`config.mk`:
```
export PLATFORM = asap7
export DESIGN_NAME = dogx_startup_sequencer
export DESIGN_NICKNAME = d
export VERILOG_FILES = /design/src/rtl/dogx_seq_pkg.sv /design/src/rtl/dogx_offset_averager.sv /design/src/rtl/dogx_startup_sequencer.sv
export SDC_FILE = /design/constraint.sdc
export NUM_CORES = 1
export LEC_CHECK = 0
export BUFFER_PORTS_ARGS = -buffer_cell BUFx2_ASAP7_75t_R
export CAP_MARGIN = 10
export CORE_MARGIN = 2.5
export CORE_UTILIZATION = 45
export CORNER = TC
export CTS_CLUSTER_SIZE = 28
export DETAILED_ROUTE_END_ITERATION = 6
export GPL_ROUTABILITY_DRIVEN = 0
export MAX_ROUTING_LAYER = M5
export PLACE_DENSITY = 0.77
export RECOVER_POWER = 100
export SYNTH_ARGS = -nofsm -noshare
export SYNTH_HDL_FRONTEND = slang
export SYNTH_SLANG_ARGS = --single-unit
```
`constraint.sdc`:
```
# times in ps, capacitances in fF
create_clock -name CLK_24M -period 380 [get_ports CLK_24M]
set_input_delay 38 -clock CLK_24M [delete_from_list [all_inputs] [get_ports CLK_24M]]
set_output_delay 38 -clock CLK_24M [all_outputs]
set_load 3 [all_outputs]
```
`src/rtl/dogx_seq_pkg.sv`:
```
// Shared types and default timing for the DOGX startup sequencer.
package dogx_seq_pkg;

  localparam int CONV_W  = 11;
  localparam int TIMER_W = 16;

  localparam int T_BG_DEF         = 2400;
  localparam int T_DLL_EN_DEF     = 240;
  localparam int T_LOCK_MAX_DEF   = 4800;
  localparam int LOCK_FILT_DEF    = 16;
  localparam int T_CONV_RST_DEF   = 64;
  localparam int SKIP_SAMPLES_DEF = 4;
  localparam int CAL_LOG2_DEF     = 8;

  typedef enum logic [2:0] {
    ST_IDLE      = 3'd0,
    ST_BG_SETTLE = 3'd1,
    ST_DLL_START = 3'd2,
    ST_DLL_LOCK  = 3'd3,
    ST_CONV_RST  = 3'd4,
    ST_CAL       = 3'd5,
    ST_RUN       = 3'd6
  } state_e;

endpackage

```
`src/rtl/dogx_offset_averager.sv`:
```
// Averages converter samples after discarding the first few following reset release.
module dogx_offset_averager
  import dogx_seq_pkg::*;
#(
  parameter int SKIP_SAMPLES = SKIP_SAMPLES_DEF,
  parameter int CAL_LOG2     = CAL_LOG2_DEF
) (
  input  logic              clk_i,
  input  logic              rst_ni,
  input  logic              start_i,
  input  logic              clear_i,
  input  logic              active_i,
  input  logic              sample_valid_i,
  input  logic [CONV_W-1:0] data_i,
  output logic              done_o,
  output logic [CONV_W-1:0] result_o
);

  localparam int ACC_W  = CONV_W + CAL_LOG2;
  localparam int SKIP_W = $clog2(SKIP_SAMPLES + 2);
  localparam logic [SKIP_W-1:0]   SKIP_LIM = SKIP_W'(SKIP_SAMPLES);
  localparam logic [CAL_LOG2-1:0] CNT_LAST = {CAL_LOG2{1'b1}};

  logic [SKIP_W-1:0]       skip_q, skip_d;
  logic [CAL_LOG2-1:0]     cnt_q, cnt_d;
  logic signed [ACC_W-1:0] acc_q, acc_d;
  logic signed [ACC_W-1:0] sum_s, shr_s;
  logic [CONV_W-1:0]       result_q, result_d;
  logic                    done_q, done_d;

  // Next-state for skip/sample counters, accumulator and the held result.
  always_comb begin
    skip_d   = skip_q;
    cnt_d    = cnt_q;
    acc_d    = acc_q;
    result_d = result_q;
    done_d   = done_q;
    sum_s    = acc_q + {{CAL_LOG2{data_i[CONV_W-1]}}, data_i};
    shr_s    = sum_s >>> CAL_LOG2;
    if (start_i) begin
      // A new calibration invalidates the previous estimate's done flag,
      // but the estimate itself stays visible until replaced.
      skip_d = {SKIP_W{1'b0}};
      cnt_d  = {CAL_LOG2{1'b0}};
      acc_d  = {ACC_W{1'b0}};
      done_d = 1'b0;
    end else if (clear_i) begin
      skip_d = {SKIP_W{1'b0}};
      cnt_d  = {CAL_LOG2{1'b0}};
      acc_d  = {ACC_W{1'b0}};
    end else if (active_i && sample_valid_i && !done_q) begin
      if (skip_q != SKIP_LIM) begin
        skip_d = skip_q + SKIP_W'(1);
      end else begin
        acc_d = sum_s;
        cnt_d = cnt_q + CAL_LOG2'(1);
        if (cnt_q == CNT_LAST) begin
          result_d = shr_s[CONV_W-1:0];
          done_d   = 1'b1;
        end else begin
          done_d = 1'b0;
        end
      end
    end else begin
      done_d = done_q;
    end
  end

  // Averager state registers.
  always_ff @(posedge clk_i or negedge rst_ni) begin
    if (!rst_ni) begin
      skip_q   <= {SKIP_W{1'b0}};
      cnt_q    <= {CAL_LOG2{1'b0}};
      acc_q    <= {ACC_W{1'b0}};
      result_q <= {CONV_W{1'b0}};
      done_q   <= 1'b0;
    end else begin
      skip_q   <= skip_d;
      cnt_q    <= cnt_d;
      acc_q    <= acc_d;
      result_q <= result_d;
      done_q   <= done_d;
    end
  end

  assign done_o   = done_q;
  assign result_o = result_q;

endmodule

```
`src/rtl/dogx_startup_sequencer.sv`:
```
// Timer-driven power-up and offset-calibration sequencer for the DOGX converter.
module dogx_startup_sequencer
  import dogx_seq_pkg::*;
#(
  parameter int T_BG         = T_BG_DEF,
  parameter int T_DLL_EN     = T_DLL_EN_DEF,
  parameter int T_LOCK_MAX   = T_LOCK_MAX_DEF,
  parameter int LOCK_FILT    = LOCK_FILT_DEF,
  parameter int T_CONV_RST   = T_CONV_RST_DEF,
  parameter int SKIP_SAMPLES = SKIP_SAMPLES_DEF,
  parameter int CAL_LOG2     = CAL_LOG2_DEF
) (
  input  logic              CLK_24M,
  input  logic              reset,
  input  logic              enable,
  input  logic              cal_bypass,
  input  logic              dll_lock,
  input  logic              sample_valid,
  input  logic [CONV_W-1:0] converter_output,
  output logic              bg_en,
  output logic              dll_en,
  output logic              dll_fb_en,
  output logic              conv_reset,
  output logic              cal_active,
  output logic [CONV_W-1:0] offset_est,
  output logic              cal_done,
  output logic              lock_timeout,
  output logic              ready,
  output logic [2:0]        state_o
);

  localparam int FILT_W = $clog2(LOCK_FILT + 1);
  localparam logic [FILT_W-1:0] FILT_LAST = FILT_W'(LOCK_FILT - 1);

  state_e              state_q, state_d;
  logic [TIMER_W-1:0]  timer_q, timer_d;
  logic [FILT_W-1:0]   filt_q, filt_d;
  logic                lock_timeout_q, lock_timeout_d;
  logic                bg_en_q, bg_en_d, dll_en_q, dll_en_d, dll_fb_en_q, dll_fb_en_d;
  logic                conv_reset_q, conv_reset_d, cal_active_q, cal_active_d;
  logic                ready_q, ready_d;
  logic                abort_s, timer_zero_s, lock_hit_s, entry_s;
  logic                cal_start_s, cal_done_s;

  // Dwell minus one, so a state loaded with T leaves after exactly T cycles.
  function automatic logic [TIMER_W-1:0] timer_load(input state_e st);
    case (st)
      ST_BG_SETTLE: return TIMER_W'(T_BG - 1);
      ST_DLL_START: return TIMER_W'(T_DLL_EN - 1);
      ST_DLL_LOCK:  return TIMER_W'(T_LOCK_MAX - 1);
      ST_CONV_RST:  return TIMER_W'(T_CONV_RST - 1);
      default:      return {TIMER_W{1'b0}};
    endcase
  endfunction

  // Next state, shared timer, lock filter and sticky timeout flag.
  always_comb begin
    state_d        = state_q;
    lock_timeout_d = lock_timeout_q;
    abort_s        = !enable && (state_q != ST_IDLE);
    timer_zero_s   = (timer_q == {TIMER_W{1'b0}});
    lock_hit_s     = (state_q == ST_DLL_LOCK) && dll_lock && (filt_q == FILT_LAST);
    if (abort_s) begin
      state_d = ST_IDLE;
    end else begin
      case (state_q)
        ST_IDLE:      state_d = enable ? ST_BG_SETTLE : ST_IDLE;
        ST_BG_SETTLE: state_d = timer_zero_s ? ST_DLL_START : ST_BG_SETTLE;
        ST_DLL_START: state_d = timer_zero_s ? ST_DLL_LOCK : ST_DLL_START;
        ST_DLL_LOCK: begin
          // A lock seen on the last timeout cycle wins over the timeout.
          if (lock_hit_s) begin
            state_d = ST_CONV_RST;
          end else if (timer_zero_s) begin
            state_d        = ST_CONV_RST;
            lock_timeout_d = 1'b1;
          end else begin
            state_d = ST_DLL_LOCK;
          end
        end
        ST_CONV_RST: begin
          if (timer_zero_s) begin
            state_d = cal_bypass ? ST_RUN : ST_CAL;
          end else begin
            state_d = ST_CONV_RST;
          end
        end
        ST_CAL:  state_d = cal_done_s ? ST_RUN : ST_CAL;
        ST_RUN:  state_d = ST_RUN;
        default: state_d = ST_IDLE;
      endcase
    end

    entry_s     = (state_d != state_q);
    cal_start_s = entry_s && (state_d == ST_CAL);

    if (entry_s) begin
      timer_d = timer_load(state_d);
    end else if (!timer_zero_s) begin
      timer_d = timer_q - TIMER_W'(1);
    end else begin
      timer_d = timer_q;
    end

    if (!abort_s && (state_q == ST_DLL_LOCK) && dll_lock) begin
      filt_d = filt_q + FILT_W'(1);
    end else begin
      filt_d = {FILT_W{1'b0}};
    end

    if (entry_s && (state_d == ST_BG_SETTLE)) begin
      lock_timeout_d = 1'b0;
    end else begin
      lock_timeout_d = lock_timeout_d;
    end
  end

  // Output decode from the next state so registered outputs track state_q.
  always_comb begin
    bg_en_d      = 1'b1;
    dll_en_d     = 1'b1;
    dll_fb_en_d  = 1'b1;
    conv_reset_d = 1'b0;
    cal_active_d = 1'b0;
    ready_d      = 1'b0;
    case (state_d)
      ST_IDLE: begin
        bg_en_d      = 1'b0;
        dll_en_d     = 1'b0;
        dll_fb_en_d  = 1'b0;
        conv_reset_d = 1'b1;
      end
      ST_BG_SETTLE: begin
        dll_en_d     = 1'b0;
        dll_fb_en_d  = 1'b0;
        conv_reset_d = 1'b1;
      end
      ST_DLL_START: begin
        dll_fb_en_d  = 1'b0;
        conv_reset_d = 1'b1;
      end
      ST_DLL_LOCK: conv_reset_d = 1'b1;
      ST_CONV_RST: conv_reset_d = 1'b1;
      ST_CAL:      cal_active_d = 1'b1;
      ST_RUN:      ready_d      = 1'b1;
      default: begin
        bg_en_d      = 1'b0;
        dll_en_d     = 1'b0;
        dll_fb_en_d  = 1'b0;
        conv_reset_d = 1'b1;
      end
    endcase
  end

  // State, timer, filter and registered outputs.
  always_ff @(posedge CLK_24M or negedge reset) begin
    if (!reset) begin
      state_q        <= ST_IDLE;
      timer_q        <= {TIMER_W{1'b0}};
      filt_q         <= {FILT_W{1'b0}};
      lock_timeout_q <= 1'b0;
      bg_en_q        <= 1'b0;
      dll_en_q       <= 1'b0;
      dll_fb_en_q    <= 1'b0;
      conv_reset_q   <= 1'b1;
      cal_active_q   <= 1'b0;
      ready_q        <= 1'b0;
    end else begin
      state_q        <= state_d;
      timer_q        <= timer_d;
      filt_q         <= filt_d;
      lock_timeout_q <= lock_timeout_d;
      bg_en_q        <= bg_en_d;
      dll_en_q       <= dll_en_d;
      dll_fb_en_q    <= dll_fb_en_d;
      conv_reset_q   <= conv_reset_d;
      cal_active_q   <= cal_active_d;
      ready_q        <= ready_d;
    end
  end

  dogx_offset_averager #(
    .SKIP_SAMPLES(SKIP_SAMPLES),
    .CAL_LOG2    (CAL_LOG2)
  ) u_avg (
    .clk_i         (CLK_24M),
    .rst_ni        (reset),
    .start_i       (cal_start_s),
    .clear_i       (abort_s),
    .active_i      (state_q == ST_CAL),
    .sample_valid_i(sample_valid),
    .data_i        (converter_output),
    .done_o        (cal_done_s),
    .result_o      (offset_est)
  );

  assign bg_en        = bg_en_q;
  assign dll_en       = dll_en_q;
  assign dll_fb_en    = dll_fb_en_q;
  assign conv_reset   = conv_reset_q;
  assign cal_active   = cal_active_q;
  assign cal_done     = cal_done_s;
  assign lock_timeout = lock_timeout_q;
  assign ready        = ready_q;
  assign state_o      = state_q;

endmodule

```
`asap7_excerpts/config.mk`:
```
# Some lines of asap7/config.mk
# A value set with ?= is a default, which the design's own settings replace.
export DONT_USE_CELLS          = *x1p*_ASAP7* *xp*_ASAP7*
export DONT_USE_CELLS          += SDF* ICG*
export MIN_ROUTING_LAYER       ?= M2
export MIN_CLK_ROUTING_LAYER   ?= M4
export MAX_ROUTING_LAYER       ?= M7
```
`asap7_excerpts/tech.lef`:
```
# Some lines of asap7/lef/asap7_tech_1x_201209.lef
LAYER M1
  TYPE ROUTING ;
  DIRECTION VERTICAL ;
  PITCH 0.036 ;
  WIDTH 0.018 ;
END M1
LAYER M2
  TYPE ROUTING ;
  DIRECTION HORIZONTAL ;
  WIDTH 0.018 ;
  PITCH 0.045 0.036 ;
END M2
LAYER M3
  TYPE ROUTING ;
  DIRECTION VERTICAL ;
  PITCH 0.036 ;
  WIDTH 0.018 ;
END M3
LAYER M4
  TYPE ROUTING ;
  DIRECTION HORIZONTAL ;
  PITCH 0.048 ;
  WIDTH 0.024 ;
END M4
LAYER M5
  TYPE ROUTING ;
  DIRECTION VERTICAL ;
  PITCH 0.048 ;
  WIDTH 0.024 ;
END M5
LAYER M6
  TYPE ROUTING ;
  DIRECTION HORIZONTAL ;
  PITCH 0.064 ;
  WIDTH 0.032 ;
END M6
LAYER M7
  TYPE ROUTING ;
  DIRECTION VERTICAL ;
  PITCH 0.064 ;
  WIDTH 0.032 ;
  TYPE ROUTING ;
  DIRECTION VERTICAL ;
END M7
# Some lines of asap7/lef/asap7sc7p5t_28_R_1x_220121a.lef
SITE asap7sc7p5t
  CLASS CORE ;
  SIZE 0.054 BY 0.270 ;
END asap7sc7p5t
```
`asap7_excerpts/setRC.tcl`:
```
# Some lines of asap7/setRC.tcl
# kohm/um and fF/um, for estimates until the routed wires are extracted.
set_layer_rc -layer M2 -resistance 4.62311E-02 -capacitance 1.84542E-01
set_layer_rc -layer M3 -resistance 3.63251E-02 -capacitance 1.53955E-01
set_layer_rc -layer M4 -resistance 2.03083E-02 -capacitance 1.89434E-01
set_layer_rc -layer M5 -resistance 1.93005E-02 -capacitance 1.71593E-01
set_layer_rc -layer M6 -resistance 1.18619E-02 -capacitance 1.76146E-01
set_layer_rc -layer M7 -resistance 1.25311E-02 -capacitance 1.47030E-01
set_wire_rc -signal -resistance 3.23151E-02 -capacitance 1.73323E-01
set_wire_rc -clock -resistance 5.13971E-02 -capacitance 1.44549E-01
```
`asap7_excerpts/cells.lib`:
```
/* Excerpt of the cell library that the flow read, with its values unchanged. It holds, for a
   selection of cell families, the type with the most instances after synthesis. Some cells of the
   worst setup path after layout are included. Delay tables are given for some arcs of that path.
   Where several tables fit an arc's edges, the slowest sets its delay; tables that set no delay on
   this path are left out. All files have the units and conditions of the first. Everything else is
   left out. */
/* asap7/lib/NLDM/asap7sc7p5t_AO_RVT_TT_nldm_211120.lib.gz */
library (asap7sc7p5t_AO_RVT_TT_nldm_211120) {
  delay_model : table_lookup;
  capacitive_load_unit (1,ff);
  leakage_power_unit : "1pW";
  time_unit : "1ps";
  voltage_unit : "1V";
  nom_temperature : 25;
  nom_voltage : 0.7;
  operating_conditions (PVT_0P7V_25C) {
    process : 1;
    temperature : 25;
    voltage : 0.7;
  }
  lu_table_template (delay_template_7x7_x1) {
    variable_1 : input_net_transition;
    variable_2 : total_output_net_capacitance;
  }
  cell (AO21x1_ASAP7_75t_R) {
    area : 0.08748;
    leakage_power () {
      value : 121.333;
    }
    pin (Y) {
      direction : output;
      function : "(A1 * A2) + (B)";
      max_capacitance : 46.08;
      timing () {
        related_pin : "A2";
        timing_sense : positive_unate;
        timing_type : combinational;
        cell_rise (delay_template_7x7_x1) {
          index_1 ("5, 10, 20, 40, 80, 160, 320");
          index_2 ("0.72, 1.44, 2.88, 5.76, 11.52, 23.04, 46.08");
          values ( \
            "16.8038, 20.1051, 26.1078, 37.6107, 60.3662, 105.754, 196.461", \
            "18.3292, 21.6238, 27.6304, 39.1432, 61.905, 107.305, 198.041", \
            "21.2231, 24.5057, 30.5382, 42.0399, 64.8235, 110.225, 200.943", \
            "25.2341, 28.6033, 34.7902, 46.37, 69.168, 114.581, 205.303", \
            "30.7877, 34.2057, 40.339, 51.9906, 75.0325, 120.461, 211.18", \
            "38.0617, 41.5957, 47.7751, 59.34, 82.2048, 127.989, 218.891", \
            "47.2921, 51.3045, 57.6855, 69.2553, 92.0466, 137.555, 229.176" \
          );
        }
      }
    }
    pin (A1) {
      direction : input;
      capacitance : 0.556025;
    }
    pin (A2) {
      direction : input;
      capacitance : 0.57002;
    }
    pin (B) {
      direction : input;
      capacitance : 0.570737;
    }
  }
}
/* asap7/lib/NLDM/asap7sc7p5t_INVBUF_RVT_TT_nldm_220122.lib.gz */
library (asap7sc7p5t_INVBUF_RVT_TT_nldm_211120) {
  lu_table_template (delay_template_7x7_x1) {
    variable_1 : input_net_transition;
    variable_2 : total_output_net_capacitance;
  }
  cell (INVx1_ASAP7_75t_R) {
    area : 0.04374;
    leakage_power () {
      value : 51.1588;
    }
    pin (Y) {
      direction : output;
      function : "!A";
      max_capacitance : 46.08;
      timing () {
        related_pin : "A";
        timing_sense : negative_unate;
        timing_type : combinational;
        cell_rise (delay_template_7x7_x1) {
          index_1 ("5, 10, 20, 40, 80, 160, 320");
          index_2 ("0.72, 1.44, 2.88, 5.76, 11.52, 23.04, 46.08");
          values ( \
            "6.90715, 9.84125, 15.5755, 26.9756, 49.6911, 95.0852, 185.841", \
            "8.69936, 11.6159, 17.3129, 28.738, 51.4415, 96.774, 187.526", \
            "11.5932, 15.2686, 21.1646, 32.4575, 55.0418, 100.506, 191.151", \
            "15.6899, 20.6986, 28.2361, 39.9619, 62.513, 107.798, 198.791", \
            "21.0838, 28.1233, 38.7407, 54.3196, 77.9532, 123.03, 213.516", \
            "28.5652, 38.3047, 53.061, 74.7708, 106.1, 154.007, 243.749", \
            "38.8422, 52.0426, 72.259, 102.852, 146.785, 210.057, 305.864" \
          );
        }
      }
    }
    pin (A) {
      direction : input;
      capacitance : 0.619928;
    }
  }
}
/* asap7/lib/NLDM/asap7sc7p5t_SEQ_RVT_TT_nldm_220123.lib */
library (asap7sc7p5t_SEQ_RVT_TT_nldm_220123) {
  cell (DFFASRHQNx1_ASAP7_75t_R) {
    area : 0.37908;
    leakage_power () {
      value : 288.555;
    }
    pin (QN) {
      direction : output;
      function : "IQN";
      max_capacitance : 46.08;
    }
    pin (CLK) {
      direction : input;
      capacitance : 0.462899;
    }
    pin (D) {
      direction : input;
      capacitance : 0.561679;
    }
    pin (RESETN) {
      direction : input;
      capacitance : 0.73979;
    }
    pin (SETN) {
      direction : input;
      capacitance : 1.07945;
    }
    ff (IQN,IQNN) {
      clear : "!SETN";
      clocked_on : "CLK";
      next_state : "!D";
      preset : "!RESETN";
    }
  }
}
/* asap7/lib/NLDM/asap7sc7p5t_SIMPLE_RVT_TT_nldm_211120.lib.gz */
library (asap7sc7p5t_SIMPLE_RVT_TT_nldm_211120) {
  lu_table_template (delay_template_7x7_x1) {
    variable_1 : input_net_transition;
    variable_2 : total_output_net_capacitance;
  }
  cell (AND3x1_ASAP7_75t_R) {
    area : 0.08748;
    leakage_power () {
      value : 100.76;
    }
    pin (Y) {
      direction : output;
      function : "(A * B * C)";
      max_capacitance : 46.08;
    }
    pin (A) {
      direction : input;
      capacitance : 0.589755;
    }
    pin (B) {
      direction : input;
      capacitance : 0.553015;
    }
    pin (C) {
      direction : input;
      capacitance : 0.55229;
    }
  }
  cell (FAx1_ASAP7_75t_R) {
    area : 0.20412;
    pin (CON) {
      direction : output;
      function : "(!A * !B) + (!A * !CI) + (!B * !CI)";
      max_capacitance : 46.08;
      timing () {
        related_pin : "CI";
        timing_sense : negative_unate;
        timing_type : combinational;
        when : "(!A * B)";
        cell_rise (delay_template_7x7_x1) {
          index_1 ("5, 10, 20, 40, 80, 160, 320");
          index_2 ("0.72, 1.44, 2.88, 5.76, 11.52, 23.04, 46.08");
          values ( \
            "18.5292, 24.3588, 35.7799, 58.4032, 103.493, 193.529, 373.62", \
            "20.0723, 25.8776, 37.3081, 60.1437, 105.255, 195.299, 375.353", \
            "23.0903, 28.9828, 40.3977, 63.193, 108.287, 198.24, 378.392", \
            "29.4827, 35.5839, 47.0042, 69.6555, 114.823, 204.723, 384.704", \
            "38.4409, 46.6601, 60.2238, 83.0802, 127.573, 217.715, 398.184", \
            "50.8361, 61.5532, 79.7082, 108.747, 155.583, 244.996, 424.536", \
            "67.4513, 81.5754, 105.874, 144.815, 205.82, 300.854, 479.231" \
          );
        }
      }
    }
    pin (SN) {
      direction : output;
      function : "(A * B * !CI) + (A * !B * CI) + (!A * B * CI) + (!A * !B * !CI)";
      max_capacitance : 46.08;
    }
    pin (A) {
      direction : input;
      capacitance : 1.82696;
    }
    pin (B) {
      direction : input;
      capacitance : 1.99671;
    }
    pin (CI) {
      direction : input;
      capacitance : 1.49446;
    }
  }
  cell (NAND2x1_ASAP7_75t_R) {
    area : 0.08748;
    leakage_power () {
      value : 91.2355;
    }
    pin (Y) {
      direction : output;
      function : "(!A) + (!B)";
      max_capacitance : 46.08;
    }
    pin (A) {
      direction : input;
      capacitance : 0.990183;
    }
    pin (B) {
      direction : input;
      capacitance : 0.990331;
    }
  }
}
```
; ---- Use of the excerpt's cells after synthesis
[synth_cell_usage]
columns = lib_cell, count, total_area_um2
row1 = DFFASRHQNx1, 73, 27.673
row2 = INVx1, 59, 2.581
row3 = AND3x1, 44, 3.849
row4 = NAND2x1, 34, 2.974
row5 = AO21x1, 30, 2.624
row6 = FAx1, 2, 0.408
row7 = types not in the excerpt (40), 269, 31.464
row8 = all cells, 511, 71.573

; ---- Worst setup path after layout, arc by arc
; Extracted parasitics: loads include the wires, and delays are computed at the effective capacitance, not at the whole load.
[layout_launch]
kind = register to register
launch_clk_at_ps = 63.8
[layout_arcs]
columns = lib_cell, arc, edge_in_out, input_wire_delay_ps, input_slew_ps, fanout, load_cap_fF, cell_delay_ps, t_out_ps
row1 = DFFASRHQNx1, CLK -> QN, rise -> fall, 0.0, 23.6, 2, 1.31, 63.2, 127.0
row2 = INVx1, A -> Y, fall -> rise, 0.1, 26.3, 2, 1.68, 18.0, 145.1
row3 = NAND2x1, B -> Y, rise -> fall, 0.1, 21.5, 1, 1.57, 13.8, 158.9
row4 = FAx1, CI -> CON, fall -> rise, 0.1, 16.1, 2, 2.46, 35.8, 194.8
row5 = FAx1, CI -> CON, rise -> fall, 0.2, 63.4, 3, 2.03, 39.1, 234.2
row6 = OA22x2, A1 -> Y, fall -> fall, 0.1, 47.4, 2, 1.24, 34.0, 268.3
row7 = AO221x1, B2 -> Y, fall -> fall, 0.1, 12.3, 3, 2.75, 38.2, 306.6
row8 = AO22x2, A1 -> Y, fall -> fall, 0.3, 26.3, 2, 1.78, 33.1, 340.0
row9 = AO31x2, A2 -> Y, fall -> fall, 0.1, 12.9, 3, 1.88, 22.2, 362.2
row10 = OA33x2, B1 -> Y, fall -> fall, 0.1, 11.0, 3, 2.87, 43.1, 405.5
row11 = XOR2x2, A -> Y, fall -> rise, 0.2, 22.3, 1, 0.67, 35.6, 441.4
row12 = AO21x1, A2 -> Y, rise -> rise, 0.1, 10.1, 1, 0.67, 18.1, 459.6
[layout_capture]
arrival_time_ps = 459.6
required_time_ps = 427.2
setup_slack_ps = -32.4

==> key figures <==
Global route
  – Total track usage: 7.38%
  – Largest net degree at the start of global routing: 39
  – Number of global-route vias before repair: about 4,800
  – First-pass GRT wire length: around 2.3 mm
  – Global route overflow: 0

Run status
  – Violated checks: negative setup slack
  – Status: finished with violations

Timing
  – Fmax achieved: 2420 MHz
  – Fin crit share: 109%
  – Unrepaired setup endpoints after global routing: true
  – Measured slew at the worst slew-check pin: roughly 190 ps
  – Clock skew: 4.57 ps
  – Hold Slack: 3.22 ps
  – Endpoints failing setup: 9
  – Tmin final: between 400 and 500 ps
  – Endpoints failing hold: 0
  – Final worst setup slack: -32.4 ps
  – Slew Limit Fails: 0
  – Slew margin rel.: between 40% and 50%

Clocking
  – Worst skew pair latency: approximately 65 ps
  – TritonCTS buffer count: 9
  – Clk root buf: BUFx4
  – Clock Sinks: 73
  – H-tree Lvls: 3
  – CTS clock-pin slew for the worst setup and hold paths: 24 ps
  – Clk buf depth: 2
  – CTS tree: done

Yosys
  – Post-synth ARST share: 100%
  – Leading area contributor after synthesis: DFFASRHQNx1
  – Area contributors post-synth: DFFASRHQNx1 39%, XNOR2x2 6.1%, AND3x1 5.4%, AND2x2 4.8%, NAND2x1 4.2%
  – Post-synth top area share: 38.7%
  – Synth warn: 1
  – Yosys cell types: 46
  – Register area share after synthesis: 38.7%
  – Ys flop type: DFFASRHQNx1
  – Synthesized instance count: between 500 and 600
  – Synth Register Bits: 73
  – Synthesized area: 71.6 sq um
  – Avg Cell Area, Syn: 0.140 sq um

Power
  – Maximum vdd drop: approximately 3500 uV
  – Leak: 67.8 nW
  – Pwr Density: between 8000 and 9000 nW/um^2
  – Pwr Total: about 0.74 mW

Critical path
  – Crit path launch type: flip-flop
  – WP buf/inv: 1
  – CP delay by family, top: compound AO/OA/AOI/OAI gates
  – Critical Path Most Common Cell: FAx1
  – CP Cell Sequence: INVx1 > NAND2x1 > FAx1 > FAx1 > OA22x2 > AO221x1 > AO22x2 > AO31x2 > OA33x2 > XOR2x2 > AO21x1
  – Crit end category: flip-flop
  – Worst reg-to-reg setup slack: -32 ps
  – Max stage delay on crit path: 63 ps
  – Worst-path fanout max: 3
  – CP required: 427 ps
  – Crit Path Category: reg2reg
  – Slowest-stage cell, CP: DFFASRHQNx1
  – Critical Path AT: 460 ps

Routing
  – Routed via count: 5,117
  – Post-Route WL: 1.42 mm
  – DR vias/cell: between 6 and 7
  – Drt drc: 0
  – Drt wl/cell: ~1.9 um
  – Post-route ant nets: 0
  – TritonRoute pass-1 iters: 4
  – Starting DRC count in detailed routing: 161

Cells and area
  – Area growth from synthesis to layout: 17.3%
  – Layout cell share with drive strength beyond 1: 37.1%
  – Multi-input logic area: just under 40 sq um
  – Fill count: 785
  – Fin nets: around 680
  – Post-Route Utilization: between 50% and 60%
  – Reg area: 27.7 sq um
  – Ant diodes: 0

Worst hold path
  – Hold Path Class: in2async

Place
  – Post-DP HPWL: 1.08 mm
  – Pre-CTS setup slack: -36.0 ps
  – Port buffer count: 38

Floorplanning
  – Chip Width: about 18 um
  – Die H: 17.6 um
  – Die area: 310 sq um
  – Starting Density: 47.0%
  – Placeable Area: between 150 and 200 sq um
  – I/O pin count: 39
  – Num rows: 45

Run
  – Max-Cap Viols: 0
-- routing by layer --
metal / global-route usage, % / up-vias / routed length [um]
M7: - / - / 0
M6: - / 0 / 0
M5: 2.10 / 0 / 53
M4: 1.38 / 37 / 127
M3: 10.9 / 279 / 690
M2: 13.2 / 2830 / 545
M1: - / 1971 / -
-- layout by cell type (no fill, tap or decap), types with 24 or more instances in the layout --
cell type	Yosys	routed
NAND2x1	34	34
XNOR2x2	27	27
TIEHIx1	1	73
AND2x2	39	39
INVx1	59	60
OR3x1	24	24
AO21x1	30	30
DFFASRHQNx1	73	73
AND3x1	44	44
BUFx3	1	35
BUFx2	18	51
-- synthesized netlist by cell type, types with 3 or more instances --
cell and count:
AOI22x1 3, AO32x1 5, XNOR2x2 27, XOR2x2 14
AOI21x1 6, OR3x1 24, NAND2x1 34, OA21x2 15
AND3x1 44, AND4x1 9, OR4x1 9, DFFASRHQNx1 73
AO31x2 4, AO22x1 6, NOR2x1 8, BUFx2 18
MAJx2 3, OA211x2 14, AO21x1 30, OA22x2 4
INVx1 59, OAI21x1 13, AND2x2 39, OR2x2 11
NAND3x1 7
-- state kept, by name (all words and copies together), names as in the netlist --
| register | cells |
|---|---|
| dll_fb_en | 1 |
| u_avg.skip_q | 3 |
| ready | 1 |
| u_avg.cnt_q | 8 |
| cal_active | 1 |
| state_o | 3 |
| dll_en | 1 |
| filt_q | 5 |
| bg_en | 1 |
| u_avg.result_o | 11 |
| lock_timeout | 1 |
| u_avg.done_o | 1 |
| u_avg.acc_q | 19 |
| conv_reset | 1 |
| timer_q | 16 |
-- timing repair --
item	4_1_cts	5_1_grt
hold endpoints to repair	3	0
setup endpoints to repair	9	18
setup buffers	2	3
resized for setup	1	1
pin swaps	8	3
hold buffers	1	0
-- power breakdown --
part / switching [mW] / internal [mW]
Clock: 0.0828 / 0.0735
Combinational: 0.200 / 0.188
Sequential: 0.0178 / 0.180
-- metrics by stage --
step	std cells	setup TNS, ps	cell area, sq um
5_1_grt	751	-326	84.0
4_1_cts	748	-174	84.1
3_5_place_dp	729	-199	82.1
2_1_floorplan	583	-110	74.9
3_3_place_gp	729	-122	82.1
6_report	751	-171	84.0
-- logic make-up (layout without fill, tap and decap cells) --
| group | after synthesis | after routing | share of synthesized area [%] |
|---|---|---|---|
| DFF | 73 | 73 | 38.7 |
| and+or+nand+nor | 191 | 191 | 24.7 |
| other | 1 | 73 | 0.0611 |
| buffers and inverters | 83 | 161 | 6.38 |
| xor gates and xnor gates | 43 | 43 | 9.68 |
| adders and majority gates | 5 | 5 | 1.12 |
| AOI/OAI and AO/OA | 115 | 115 | 19.4 |
-- worst paths after layout --
check | startpoint | endpoint | cells after the start
worst max-delay path | u_avg.acc_q[0]$_DFFE_PN0P_ | u_avg.result_o[9]$_DFFE_PN0P_ | 11
worst min-delay path | reset | bg_en$_DFF_PN0_ | 1
worst max register to register | u_avg.acc_q[0]$_DFFE_PN0P_ | u_avg.result_o[9]$_DFFE_PN0P_ | 11
worst min register to register | u_avg.result_o[10]$_DFFE_PN0P_ | u_avg.result_o[10]$_DFFE_PN0P_ | 1
max in group asynchronous | reset | timer_q[13]$_DFFE_PN0P_ | 2
min in group CLK_24M | converter_output[0] | u_avg.acc_q[0]$_DFFE_PN0P_ | 3
-- area by class of cell --
cell class | count | share of cell area, %
clock inverters | 3 | 0.313
multi-input cells | 354 | 46.9
clock buffers | 13 | 1.75
well taps | 90 | 3.13
tie cells | 73 | 3.80
flip-flops and latches | 73 | 33.0
repair buffers | 85 | 8.07
inverters | 60 | 3.13
No activity file was read; power rests on OpenSTA's default activity.
